**src/rtl/gf2_poly_div_24bit_pkg.sv**
```systemverilog
// ---------------------------------------------------------------------------
// gf2_pkg
// Shared constants and types for the GF(2)[x] division/inversion family.
//   N_DEF  : default divisor width (matches the OKA_24bit multiplier operand)
//   DVD_W  : dividend / quotient width, 2N-1 (an OKA product)
//   REM_W  : remainder width, N-1
//   PTR_W  : width of the bit pointer that walks the dividend
//   DEG_W  : width of a divisor degree value
//   gf2_state_t : IDLE / RUN / DONE controller state
// ---------------------------------------------------------------------------
package gf2_pkg;

    localparam int N_DEF = 24;
    localparam int DVD_W = 2 * N_DEF - 1;
    localparam int REM_W = N_DEF - 1;
    localparam int PTR_W = $clog2(DVD_W);
    localparam int DEG_W = $clog2(N_DEF);

    typedef enum logic [1:0] {
        IDLE = 2'd0,
        RUN  = 2'd1,
        DONE = 2'd2
    } gf2_state_t;

endpackage

```
**src/rtl/gf2_poly_div_24bit_deg_enc.sv**
```systemverilog
// ---------------------------------------------------------------------------
// gf2_deg_enc
// Leading-one detector: reports the degree of a GF(2) polynomial.
//   i_poly : W-bit polynomial, bit i = coefficient of x^i
//   o_deg  : index of the highest set bit (0 when i_poly == 0)
//   o_zero : 1 when i_poly is the zero polynomial
// Purely combinational; also intended for the inverse/GCD blocks.
// ---------------------------------------------------------------------------
module gf2_deg_enc
    import gf2_pkg::*;
#(
    parameter int W     = N_DEF,
    parameter int DEG_W = $clog2(W)
) (
    input  logic [W-1:0]     i_poly,
    output logic [DEG_W-1:0] o_deg,
    output logic             o_zero
);

    // Ascending scan: the last hit is the highest set bit.
    always_comb begin
        o_deg = '0;
        for (int i = 0; i < W; i++) begin
            if (i_poly[i]) begin
                o_deg = DEG_W'(i);
            end
        end
    end

    assign o_zero = ~|i_poly;

endmodule

```
**src/rtl/gf2_poly_div_24bit.sv**
```systemverilog
// ---------------------------------------------------------------------------
// gf2_poly_div_24bit
// Bit-serial carry-less (GF(2)[x]) long divider. Inverse of the OKA
// carry-less multipliers: dividend (2N-1 bits) / divisor (N bits).
//
// Ports
//   clk, rst     : clock, synchronous active-high reset
//   in_valid     : request valid (producer holds it until in_ready)
//   in_ready     : divider idle and able to accept a request
//   dividend     : 2N-1 bit dividend, bit i = coeff of x^i
//   divisor      : N bit divisor
//   out_valid    : result valid, held until out_ready
//   out_ready    : consumer accepts the result
//   quotient     : 2N-1 bit carry-less quotient
//   remainder    : N-1 bit carry-less remainder, deg < deg(divisor)
//   div_by_zero  : divisor was zero (qualified by out_valid)
//
// Operation: the divisor is left-aligned under the top dividend bit, then
// one quotient bit is produced per cycle while the aligned divisor slides
// right. RUN takes 2N-1-deg(divisor) cycles; a zero divisor skips RUN.
// ---------------------------------------------------------------------------
module gf2_poly_div_24bit
    import gf2_pkg::*;
#(
    parameter int N = N_DEF
) (
    input  logic           clk,
    input  logic           rst,
    input  logic           in_valid,
    output logic           in_ready,
    input  logic [2*N-2:0] dividend,
    input  logic [N-1:0]   divisor,
    output logic           out_valid,
    input  logic           out_ready,
    output logic [2*N-2:0] quotient,
    output logic [N-2:0]   remainder,
    output logic           div_by_zero
);

    localparam int DW = 2 * N - 1;
    localparam int RW = N - 1;
    localparam int PW = $clog2(DW);
    localparam int GW = $clog2(N);

    gf2_state_t      r_state;
    logic [DW-1:0]   r_w;      // working dividend / partial remainder
    logic [DW-1:0]   r_d;      // aligned divisor
    logic [DW-1:0]   r_q;      // quotient shift register
    logic [PW-1:0]   r_p;      // dividend bit currently being cleared
    logic [GW-1:0]   r_deg;    // degree of the captured divisor

    logic [GW-1:0]   w_deg;
    logic            w_zero;
    logic            w_accept;
    logic [DW-1:0]   w_d_init;
    logic            w_bit;
    logic [DW-1:0]   w_w_next;
    logic [DW-1:0]   w_q_next;
    logic            w_last;

    gf2_deg_enc #(
        .W     (N),
        .DEG_W (GW)
    ) u_deg_enc (
        .i_poly (divisor),
        .o_deg  (w_deg),
        .o_zero (w_zero)
    );

    assign in_ready = (r_state == IDLE) && !rst;
    assign w_accept = in_valid && in_ready;

    // Shift the divisor so its leading one sits on the top dividend bit.
    assign w_d_init = DW'(divisor) << (PW'(DW - 1) - PW'(w_deg));

    // One long-division step: the bit under the divisor's leading one
    // becomes the next quotient bit and, if set, is cancelled by XOR.
    assign w_bit    = r_w[r_p];
    assign w_w_next = w_bit ? (r_w ^ r_d) : r_w;
    assign w_q_next = {r_q[DW-2:0], w_bit};
    assign w_last   = (r_p == PW'(r_deg));

    always_ff @(posedge clk) begin
        if (rst) begin
            r_state     <= IDLE;
            r_w         <= '0;
            r_d         <= '0;
            r_q         <= '0;
            r_p         <= '0;
            r_deg       <= '0;
            out_valid   <= 1'b0;
            quotient    <= '0;
            remainder   <= '0;
            div_by_zero <= 1'b0;
        end else begin
            case (r_state)
                IDLE: begin
                    if (w_accept) begin
                        r_w         <= dividend;
                        r_d         <= w_d_init;
                        r_p         <= PW'(DW - 1);
                        r_q         <= '0;
                        r_deg       <= w_deg;
                        div_by_zero <= w_zero;
                        if (w_zero) begin
                            quotient  <= '0;
                            remainder <= '0;
                            out_valid <= 1'b1;
                            r_state   <= DONE;
                        end else begin
                            r_state <= RUN;
                        end
                    end
                end

                RUN: begin
                    r_q <= w_q_next;
                    r_w <= w_w_next;
                    r_d <= r_d >> 1;
                    r_p <= r_p - PW'(1);
                    if (w_last) begin
                        // Every bit at or above deg(divisor) has been cancelled.
                        assert ((w_w_next >> r_deg) == '0);
                        quotient  <= w_q_next;
                        remainder <= w_w_next[RW-1:0];
                        out_valid <= 1'b1;
                        r_state   <= DONE;
                    end
                end

                DONE: begin
                    if (out_ready) begin
                        out_valid <= 1'b0;
                        r_state   <= IDLE;
                    end
                end

                default: begin
                    r_state <= IDLE;
                end
            endcase
        end
    end

endmodule

```
**config.mk**
```make
export PLATFORM = asap7
export DESIGN_NAME = gf2_poly_div_24bit
export DESIGN_NICKNAME = d
export VERILOG_FILES = /design/src/rtl/gf2_poly_div_24bit_pkg.sv /design/src/rtl/gf2_poly_div_24bit_deg_enc.sv /design/src/rtl/gf2_poly_div_24bit.sv
export SDC_FILE = /design/constraint.sdc
export NUM_CORES = 1
export LEC_CHECK = 0
export ABC_CLOCK_PERIOD_IN_PS = 1390
export BUFFER_PORTS_ARGS = -buffer_cell BUFx2_ASAP7_75t_R
export CAP_MARGIN = 15
export CORE_MARGIN = 1
export CORE_UTILIZATION = 35
export CORNER = WC
export DETAILED_ROUTE_END_ITERATION = 8
export PLACE_DENSITY_LB_ADDON = 0.08
export SLEW_MARGIN = 20
export SYNTH_ARGS = -nofsm -noshare
export SYNTH_HDL_FRONTEND = slang
export SYNTH_SLANG_ARGS = --single-unit
```
**constraint.sdc**
```tcl
# times in ps, capacitances in fF
create_clock -name clk -period 1390 [get_ports clk]
set_clock_uncertainty 20 [all_clocks]
set_input_delay 278 -clock clk [delete_from_list [all_inputs] [get_ports clk]]
set_output_delay 278 -clock clk [all_outputs]
set_load 1 [all_outputs]
```
==> results.json, run 1 <==
{
  "tightestPinTransition_ps": 239,
  "synth-seq-area-share_pct": 33.4,
  "setup_viol": 0,
  "syn_inst": 1617,
  "m3_length_um": 2430,
  "cts_tree": "done",
  "critPathKind": "in -> reg",
  "hold_class": "reg -> reg",
  "grt_pass1_wl_um": 7650,
  "initial_utilization_pct": 35.4,
  "max_cap_violations": 0,
  "numCtsBuffers": 16,
  "io_pins": 148,
  "drc": 0,
  "m2Wirelength_um": 2270,
  "port_buffers": 147,
  "finalPower_uw": 447,
  "clkTransAtPathRegs_ps": 22,
  "diodes": 0,
  "setup-tns-final_ps": 0,
  "synth_flop_cell": "DFFHQNx1",
  "die_w_um": 25.7,
  "vdd_drop_max_mv": 0.791,
  "dr.pass1.iters": 6,
  "syn_nets": 1692,
  "wire_per_inst_um": 2.92,
  "rows": 87,
  "cp.arrival_ps": 1046,
  "start_kind": "input pin",
  "power_leakage_nw": 2690,
  "p_per_area_nw_per_um2": 2170,
  "clock_latency_ps": 122,
  "max_freq_ghz": 1.04,
  "drtIter0Drc": 477,
  "max-clock-path-buffers": 3,
  "p_sw_uw": 137,
  "drive_gt1_share_pct": 37.8,
  "ant_nets": 0,
  "critPathMaxFanout": 66,
  "clkPwrFrac_pct": 29.9,
  "p_seq_share_pct": 40.6,
  "finalCriticalPeriod_ps": 962,
  "dp.cells": 1733,
  "required_ps": 1474,
  "num-nets-final": 1657,
  "slew_headroom_pct": 25.3,
  "grt_pass1_vias": 12728,
  "ys_seq_elements": 225,
  "gp_congestion": 0.576,
  "p_int_uw": 307,
  "rsz0062_at_grt": "false",
  "cts.sinks": 225,
  "yosysWarnings": 1,
  "die-area_um2": 660,
  "synthArstFlopShare_pct": 0,
  "p_comb_share_pct": 29.5,
  "h-tree-depth": 1,
  "status": "finished, final reports clean",
  "cts_root_buf": "BUFx8",
  "synth.avg_cell_area_um2": 0.121,
  "finalWirelength_um": 5150,
  "postCtsSetupRepairBufs": 0,
  "core-area_um2": 556,
  "track_usage_pct": 9.00,
  "maxSlewViolCount": 0,
  "fillers": 2729,
  "ys_types": 43,
  "netSwitchingFraction_pct": 30.7,
  "instances_no_fill": 1765,
  "viasPerCell": 8.31,
  "syn_to_final_growth_pct": 4.79,
  "vias": 14660,
  "syn-cell-area_um2": 196,
  "grt-ovfl-total": 0,
  "wl_m4_um": 312,
  "dieHeight_um": 25.7,
  "grt_max_degree": 103,
  "hold_buffers": 0,
  "hpwlAfterDp_um": 3520,
  "hold_viol_final": 0,
  "timing.final.crit_share_pct": 69.2,
  "cp-end-kind": "flip-flop",
  "cts_resized": 0
}
power by group through the flow:
stage	clock network (mW)	logic [mW]	registers, mW
2_1_floorplan	0	0.116	0.183
3_3_place_gp	0	0.128	0.187
3_5_place_dp	0	0.128	0.187
4_1_cts	0.136	0.129	0.182
5_1_grt	0.141	0.138	0.182
6_report	0.134	0.132	0.181
cell usage after synthesis (23+ instances only):
library cell / count / share of area, %
AND3x1: 44 / 2.0
AND4x1: 23 / 1.2
OAI21x1: 59 / 3.5
OR3x1: 61 / 2.7
AND2x2: 157 / 7.0
NAND2x1: 48 / 2.1
INVx1: 192 / 4.3
NOR2x1: 28 / 1.2
OA211x2: 130 / 7.7
AO32x1: 57 / 3.4
AO21x1: 111 / 4.9
DFFHQNx1: 225 / 33
OA21x2: 35 / 1.8
BUFx2: 209 / 7.8
OAI22x1: 52 / 3.9
final timing paths:
path	slack (ps)	from	depth (start not counted)	to
max	428	rst	9	quotient[35]
min	60	r_w[25]	1	r_w[25]
max reg2reg	573	r_state[0]	7	quotient[30]
min reg2reg	60	r_w[25]	1	r_w[25]
placed cells by master, fill, tap and decap left out, types with 12 or more instances in the layout:
master | synthesis | layout
AND2x2 | 157 | 157
AND3x1 | 44 | 44
AND4x1 | 23 | 23
AO21x1 | 111 | 110
AO221x1 | 22 | 22
AO222x2 | 22 | 22
AO32x1 | 57 | 57
BUFx16f | 0 | 16
BUFx2 | 209 | 162
DFFHQNx1 | 225 | 223
INVx1 | 192 | 191
NAND2x1 | 48 | 48
NOR2x1 | 28 | 28
OA211x2 | 130 | 130
OA21x2 | 35 | 35
OAI21x1 | 59 | 59
OAI22x1 | 52 | 52
OR2x2 | 12 | 12
OR3x1 | 61 | 61
OR4x1 | 16 | 16
XNOR2x1 | 17 | 17
XNOR2x2 | 22 | 22
worst max-delay path, cell delays in order:
cell	delay, ps
BUFx2	80
INVx4	78
AND3x1	67
AND2x2	102
OA21x2	136
AND2x2	63
BUFx5	100
OAI21x1	39
OA211x2	63
stage by stage:
stage	setup WS [ps]	instance area (µm²)	util, %	hold slack, ps
floorplan	510	196	-	55.5
global placement	327	197	35.5	58.2
detailed placement	320	197	35.5	59.1
CTS	442	204	36.8	59.2
global route	401	206	37.1	61.8
finish	428	206	37.1	60.3
layer usage:
| metal | vias to the layer above | GRT usage (%) | share of wire, % |
|---|---|---|---|
| M1 | 5534 | - | - |
| M2 | 8289 | 22.8 | 44 |
| M3 | 698 | 17.5 | 47 |
| M4 | 139 | 1.69 | 6.1 |
| M5 | 0 | 1.74 | 2.7 |
| M6 | 0 | 0 | 0 |
| M7 | - | 0 | 0 |
final cells by class:
class                           instances  area (µm²)  share of cell area, %
Clock buffer                           24        6.33                   3.07
Clock inverter                          3       0.744                  0.361
Inverter                              195        8.62                   4.19
Multi-Input combinational cell        969         105                   51.1
Sequential cell                       225        65.6                   31.9
Tap cell                              174        5.07                   2.46
Timing Repair Buffer                  175        14.3                   6.95
cell families (layout without fill, tap and decap cells):
kind of cell    after synthesis  after routing  share of synthesized area [%]
xor+xnor                     39             39                           3.31
flops                       225            225                           33.4
buf+inv                     423            397                           13.1
compound gates              524            524                           31.5
simple gates                406            406                           18.7
sequential cells by signal, indices dropped and copies added, names as in the netlist:
signal and flops:
quotient 47, r_p 6, remainder 23, out_valid 1, r_d 47, r_state 2, r_deg 5, div_by_zero 1
r_w 47, r_q 46
Power figures use the tool's default switching activity.
==> run 2, diff against run 1 <==
Settings changed: ABC_CLOCK_PERIOD_IN_PS 1390 to 910.
Clock period 1390 ps to 910 ps, I/O delays scaled along.
==> run 2 against run 1 <==
  * Power rose by 51%
  * Global-route usage barely moved
  * Non-clock buffer count rose by 26
  * Cell count rose by 1.5%
  * Combinational power rose by 52%
  * Worst hold slack got worse by 1.8 ps
  * Clock-buffer cell count fell by 1
  * Sequential power rose by 52%
  * Flip-flop and latch count did not move
  * Routed wire length fell by 0.85%
==> results.json, run 2 (same netlist as run 1, synthesis figures left out) <==
{
  "status": "finished, final reports clean",
  "drtIter0Drc": 366,
  "fin_util_pct": 37.2,
  "path_buf_inv": 2,
  "finalCriticalPeriod_ps": 803,
  "clkTransAtPathRegs_ps": 22,
  "drive_gt1_share_pct": 38.8,
  "max_cap_violations": 0,
  "grt_max_degree": 133,
  "io_pins": 148,
  "fillers": 2727,
  "cts_root_buf": "BUFx8",
  "viasPerCell": 8.16,
  "dieHeight_um": 25.7,
  "dp.cells": 1764,
  "critPathMaxFanout": 41,
  "reg_top3": "quotient (47), r_d (47), r_w (47)",
  "p_sw_uw": 210,
  "wire_per_inst_um": 2.85,
  "critPathKind": "reg -> reg",
  "cts_resized": 0,
  "drc": 0,
  "crit_cells": 12,
  "slowest_delay_ps": 139,
  "core-area_um2": 556,
  "ant_nets": 0,
  "p_seq_share_pct": 40.9,
  "setup-tns-final_ps": 0,
  "cp-endpoint": "r_w[31]",
  "final_cell_mix": "DFFHQNx1 (223), INVx1 (191), BUFx2 (181)",
  "rsz0062_at_grt": "false",
  "layout_commonest_cell": "DFFHQNx1",
  "reg2reg_setup_slack_ps": 107,
  "syn_to_final_growth_pct": 5.22,
  "m3_length_um": 2430,
  "timing.final.crit_share_pct": 88.3,
  "path_cells": "BUFx5 > NAND2x1 > OA211x2 > OR3x1 > AND3x1 > OR3x1 > AO32x1 > AND2x2 > BUFx2 > AO32x1 > AO21x1 > AND2x2",
  "required_ps": 1004,
  "crit_slowest_cell": "DFFHQNx2",
  "vias": 14618,
  "setup_viol": 0,
  "regToRegStartpoint": "r_p[0]",
  "pre_cts_ws_ps": 50.3,
  "power_leakage_nw": 2710,
  "clock_latency_ps": 121,
  "max-clock-path-buffers": 3,
  "wl_m4_um": 352,
  "p_per_area_nw_per_um2": 3270,
  "numCtsBuffers": 16,
  "p_comb_share_pct": 29.6,
  "cp-end-kind": "flip-flop",
  "grt_pass1_wl_um": 7650,
  "track_usage_pct": 9.00,
  "m2Wirelength_um": 2200,
  "slew_headroom_pct": 28.7,
  "vdd_drop_max_mv": 1.19,
  "clkPwrFrac_pct": 29.5,
  "tightestPinTransition_ps": 228,
  "critPathLaunch": "r_p[0]",
  "p_int_uw": 462,
  "finalWirelength_um": 5110,
  "postCtsSetupRepairBufs": 0,
  "die-area_um2": 660,
  "hold_ws_ps": 58.5,
  "maxSlewViolCount": 0,
  "start_kind": "flip-flop",
  "hold_buffers": 0,
  "max_freq_ghz": 1.24,
  "path_delay_family": "compound AO/OA/AOI/OAI gates",
  "h-tree-depth": 1,
  "num-nets-final": 1683,
  "instances_no_fill": 1792,
  "dr.pass1.iters": 4,
  "grt-ovfl-total": 0,
  "netSwitchingFraction_pct": 31.1,
  "hpwlAfterDp_um": 3580,
  "cts_tree": "done",
  "hold_viol_final": 0,
  "gp_congestion": 0.595,
  "setup_ws_ps": 107,
  "hold_class": "reg -> reg",
  "diodes": 0,
  "r2r_cells": 12,
  "cp.arrival_ps": 898,
  "initial_utilization_pct": 35.4,
  "port_buffers": 147,
  "rows": 87,
  "grt_pass1_vias": 13000,
  "cts.sinks": 225,
  "die_w_um": 25.7,
  "r2r_end": "r_w[31]"
}
==> run 2: cell types whose count changed in the layout (fill, tap and decap cells not counted), moves of 2 or more <==
cell     previous run  this run
BUFx2             162       181
BUFx6f              3         8
BUFx3               3         7
BUFx10              5         2
BUFx16f            16        14
BUFx4f              1         3
INVx5               0         2
==> run 2: layer usage <==
metal	share of wire, %	track usage, %
M6	0	0
M2	43	22.5
M4	6.9	1.72
M5	2.3	1.53
M7	0	0
M3	48	17.8
==> run 2: power groups by stage <==
stage                     combinational (mW)  clock (mW)  sequential, mW
after CTS                              0.201       0.203           0.276
final                                  0.200       0.199           0.276
after detailed placement               0.200           0           0.284
after global placement                 0.199           0           0.284
after floorplan                        0.177           0           0.280
after global routing                   0.210       0.210           0.277
==> run 2: worst min-delay path by stage <==
stage,depth (start not counted),end,from,slack (ps)
2_1_floorplan,1,r_w[25],r_w[25],56
3_3_place_gp,1,r_w[25],r_w[25],58
3_5_place_dp,1,r_w[25],r_w[25],59
4_1_cts,1,r_w[25],r_w[25],59
5_1_grt,1,r_w[25],r_w[25],64
6_report,1,r_w[25],r_w[25],58
==> run 2: area by class of cell <==
class / instances / area [µm²] / area share (%)
flip-flops and latches: 225 / 65.6 / 31.8
clock buffers: 23 / 6.04 / 2.92
inverters: 195 / 8.62 / 4.17
well taps: 174 / 5.07 / 2.45
repair buffers: 201 / 15.7 / 7.61
multi-input cells: 969 / 105 / 50.9
clock inverters: 5 / 0.467 / 0.226
==> run 2: worst reg2reg max path, stage by stage (launching register included) <==
cell and delay (ps):
DFFHQNx2 139, BUFx5 87, NAND2x1 33, OA211x2 55, OR3x1 52, AND3x1 29, OR3x1 44, AO32x1 51
AND2x2 40, BUFx2 92, AO32x1 92, AO21x1 34, AND2x2 30
==> run 2: through the flow <==
| stage | cell area [µm²] | total power, mW |
|---|---|---|
| 2_1_floorplan | 196 | 0.456 |
| 3_3_place_gp | 200 | 0.483 |
| 3_5_place_dp | 200 | 0.484 |
| 4_1_cts | 207 | 0.680 |
| 5_1_grt | 207 | 0.697 |
| 6_report | 207 | 0.675 |
==> run 3, diff against run 2 <==
==> constraint.sdc (replaced) <==
# times in ps, capacitances in fF
create_clock -name clk -period 910 [get_ports clk]
set_clock_uncertainty 20 [all_clocks]
set_input_delay 227.5 -clock clk [delete_from_list [all_inputs] [get_ports clk]]
set_output_delay 227.5 -clock clk [all_outputs]
set_load 1 [all_outputs]
==> run 3 against run 2 <==
  * Clock-buffer cell count did not move
  * Sequential power barely moved
  * Worst hold slack improved by 0.83 ps
  * Highest routed layer unchanged
  * Fmax fell by 3.4%
  * Setup slack got worse by 28 ps
  * Combinational power barely moved
  * Global-route usage barely moved
  * Die area did not move
  * Sequential share of layout area fell by 0.34 points
==> results.json, run 3 (same netlist as run 1, synthesis figures left out) <==
{
  "cts_tree": "done",
  "reg_top3": "quotient (47), r_d (47), r_w (47)",
  "dr.pass1.iters": 4,
  "critPathMaxFanout": 42,
  "vias": 14679,
  "ant_nets": 0,
  "grt_pass1_vias": 13133,
  "cp.arrival_ps": 922,
  "numCtsBuffers": 16,
  "layout_commonest_cell": "DFFHQNx1",
  "initial_utilization_pct": 35.4,
  "num-nets-final": 1696,
  "use_m2_pct": 23.0,
  "max_freq_ghz": 1.20,
  "io_pins": 148,
  "vdd_drop_max_mv": 1.13,
  "track_usage_pct": 9.00,
  "drc": 0,
  "port_buffers": 147,
  "tightestPinTransition_ps": 228,
  "cp-end-kind": "flip-flop",
  "drtIter0Drc": 422,
  "h-tree-depth": 1,
  "critPathKind": "reg -> reg",
  "fin_util_pct": 37.6,
  "hold_buffers": 0,
  "max_cap_violations": 0,
  "core-area_um2": 556,
  "cts_resized": 0,
  "clkTransAtPathRegs_ps": 23,
  "reg2reg_setup_slack_ps": 78,
  "rows": 87,
  "hold_class": "reg -> reg",
  "hold_viol_final": 0,
  "setup_ws_ps": 78.4,
  "maxSlewViolCount": 0,
  "dp.cells": 1773,
  "drive_gt1_share_pct": 39.3,
  "start_kind": "flip-flop",
  "setup_viol": 0,
  "die_w_um": 25.7,
  "postCtsSetupRepairBufs": 0,
  "gp_congestion": 0.580,
  "p_per_area_nw_per_um2": 3220,
  "diodes": 0,
  "max-clock-path-buffers": 3,
  "setup-tns-final_ps": 0,
  "grt_pass1_wl_um": 7670,
  "final_cell_mix": "DFFHQNx1 (223), INVx1 (191), BUFx2 (184)",
  "rsz0062_at_grt": "false",
  "wire_per_inst_um": 2.82,
  "syn_to_final_growth_pct": 6.35,
  "busiest_layer": "M2",
  "grt-ovfl-total": 0,
  "dieHeight_um": 25.7,
  "die-area_um2": 660,
  "status": "finished, final reports clean",
  "timing.final.crit_share_pct": 91.4,
  "instances_no_fill": 1804,
  "globalRoutem3Util_pct": 17.6,
  "cts.sinks": 225,
  "finalWirelength_um": 5090,
  "pre_cts_ws_ps": 26.9,
  "power_leakage_nw": 2760,
  "grt_use_m4_pct": 1.23,
  "slew_headroom_pct": 28.6,
  "hpwlAfterDp_um": 3600,
  "grt_max_degree": 141,
  "cts_root_buf": "BUFx8",
  "clock_latency_ps": 122,
  "required_ps": 1000,
  "finalCriticalPeriod_ps": 832,
  "viasPerCell": 8.14
}
## run 3: cell count changes in the layout (fill, tap and decap cells not counted), sizes merged
cell     before  now
INV         200  197
CKINVDC       0    2
BUF         224  237
## run 3: metrics by stage
stage	cell area [µm²]	hold slack (ps)	total power [mW]
floorplan	196	55.5	0.456
global placement	201	58.0	0.484
detailed placement	201	59.0	0.484
CTS	208	59.1	0.676
global route	209	62.3	0.694
finish	209	59.3	0.672
## run 3: area by class of cell
type | instances | area, µm²
clock inverter | 4 | 0.889
inverter | 195 | 8.62
sequential | 225 | 65.6
tap | 174 | 5.07
clock buffer | 23 | 5.80
timing repair buffer | 214 | 17.8
multi-input combinational | 969 | 105
fill | 2718 | 347
## run 3: critical path, cell delays in order (launching register included)
cell and delay (ps):
DFFHQNx1 134, INVx1 94, OA211x2 89, OR3x1 45, OA211x2 54, OR3x1 46, AO32x1 53, AND2x2 36
BUFx2 92, AO32x1 76, AO21x1 35, AND2x2 29
## run 3: path summary, 6_finish.rpt
kind                 from       to  depth (start not counted)
setup / recovery   r_p[1]  r_w[34]                         11
setup reg to reg   r_p[1]  r_w[34]                         11
hold / removal    r_w[25]  r_w[25]                          1
hold reg to reg   r_w[25]  r_w[25]                          1
## run 3: per-layer routing
layer  wire length [µm]  part of all wire, %  vias to the layer above
M1                    -                    -                     5610
M2                 2250                   44                     8260
M3                 2410                   47                      687
M4                  291                  5.7                      122
M5                  137                  2.7                        0
M6                    0                    0                        0
M7                    0                    0                        -
## run 3: report_power, final
part / switching (mW) / total, mW / internal, mW
logic: 0.106 / 0.201 / 0.0925
registers: 0.0150 / 0.276 / 0.261
clock network: 0.0885 / 0.195 / 0.106
total: 0.210 / 0.672 / 0.459
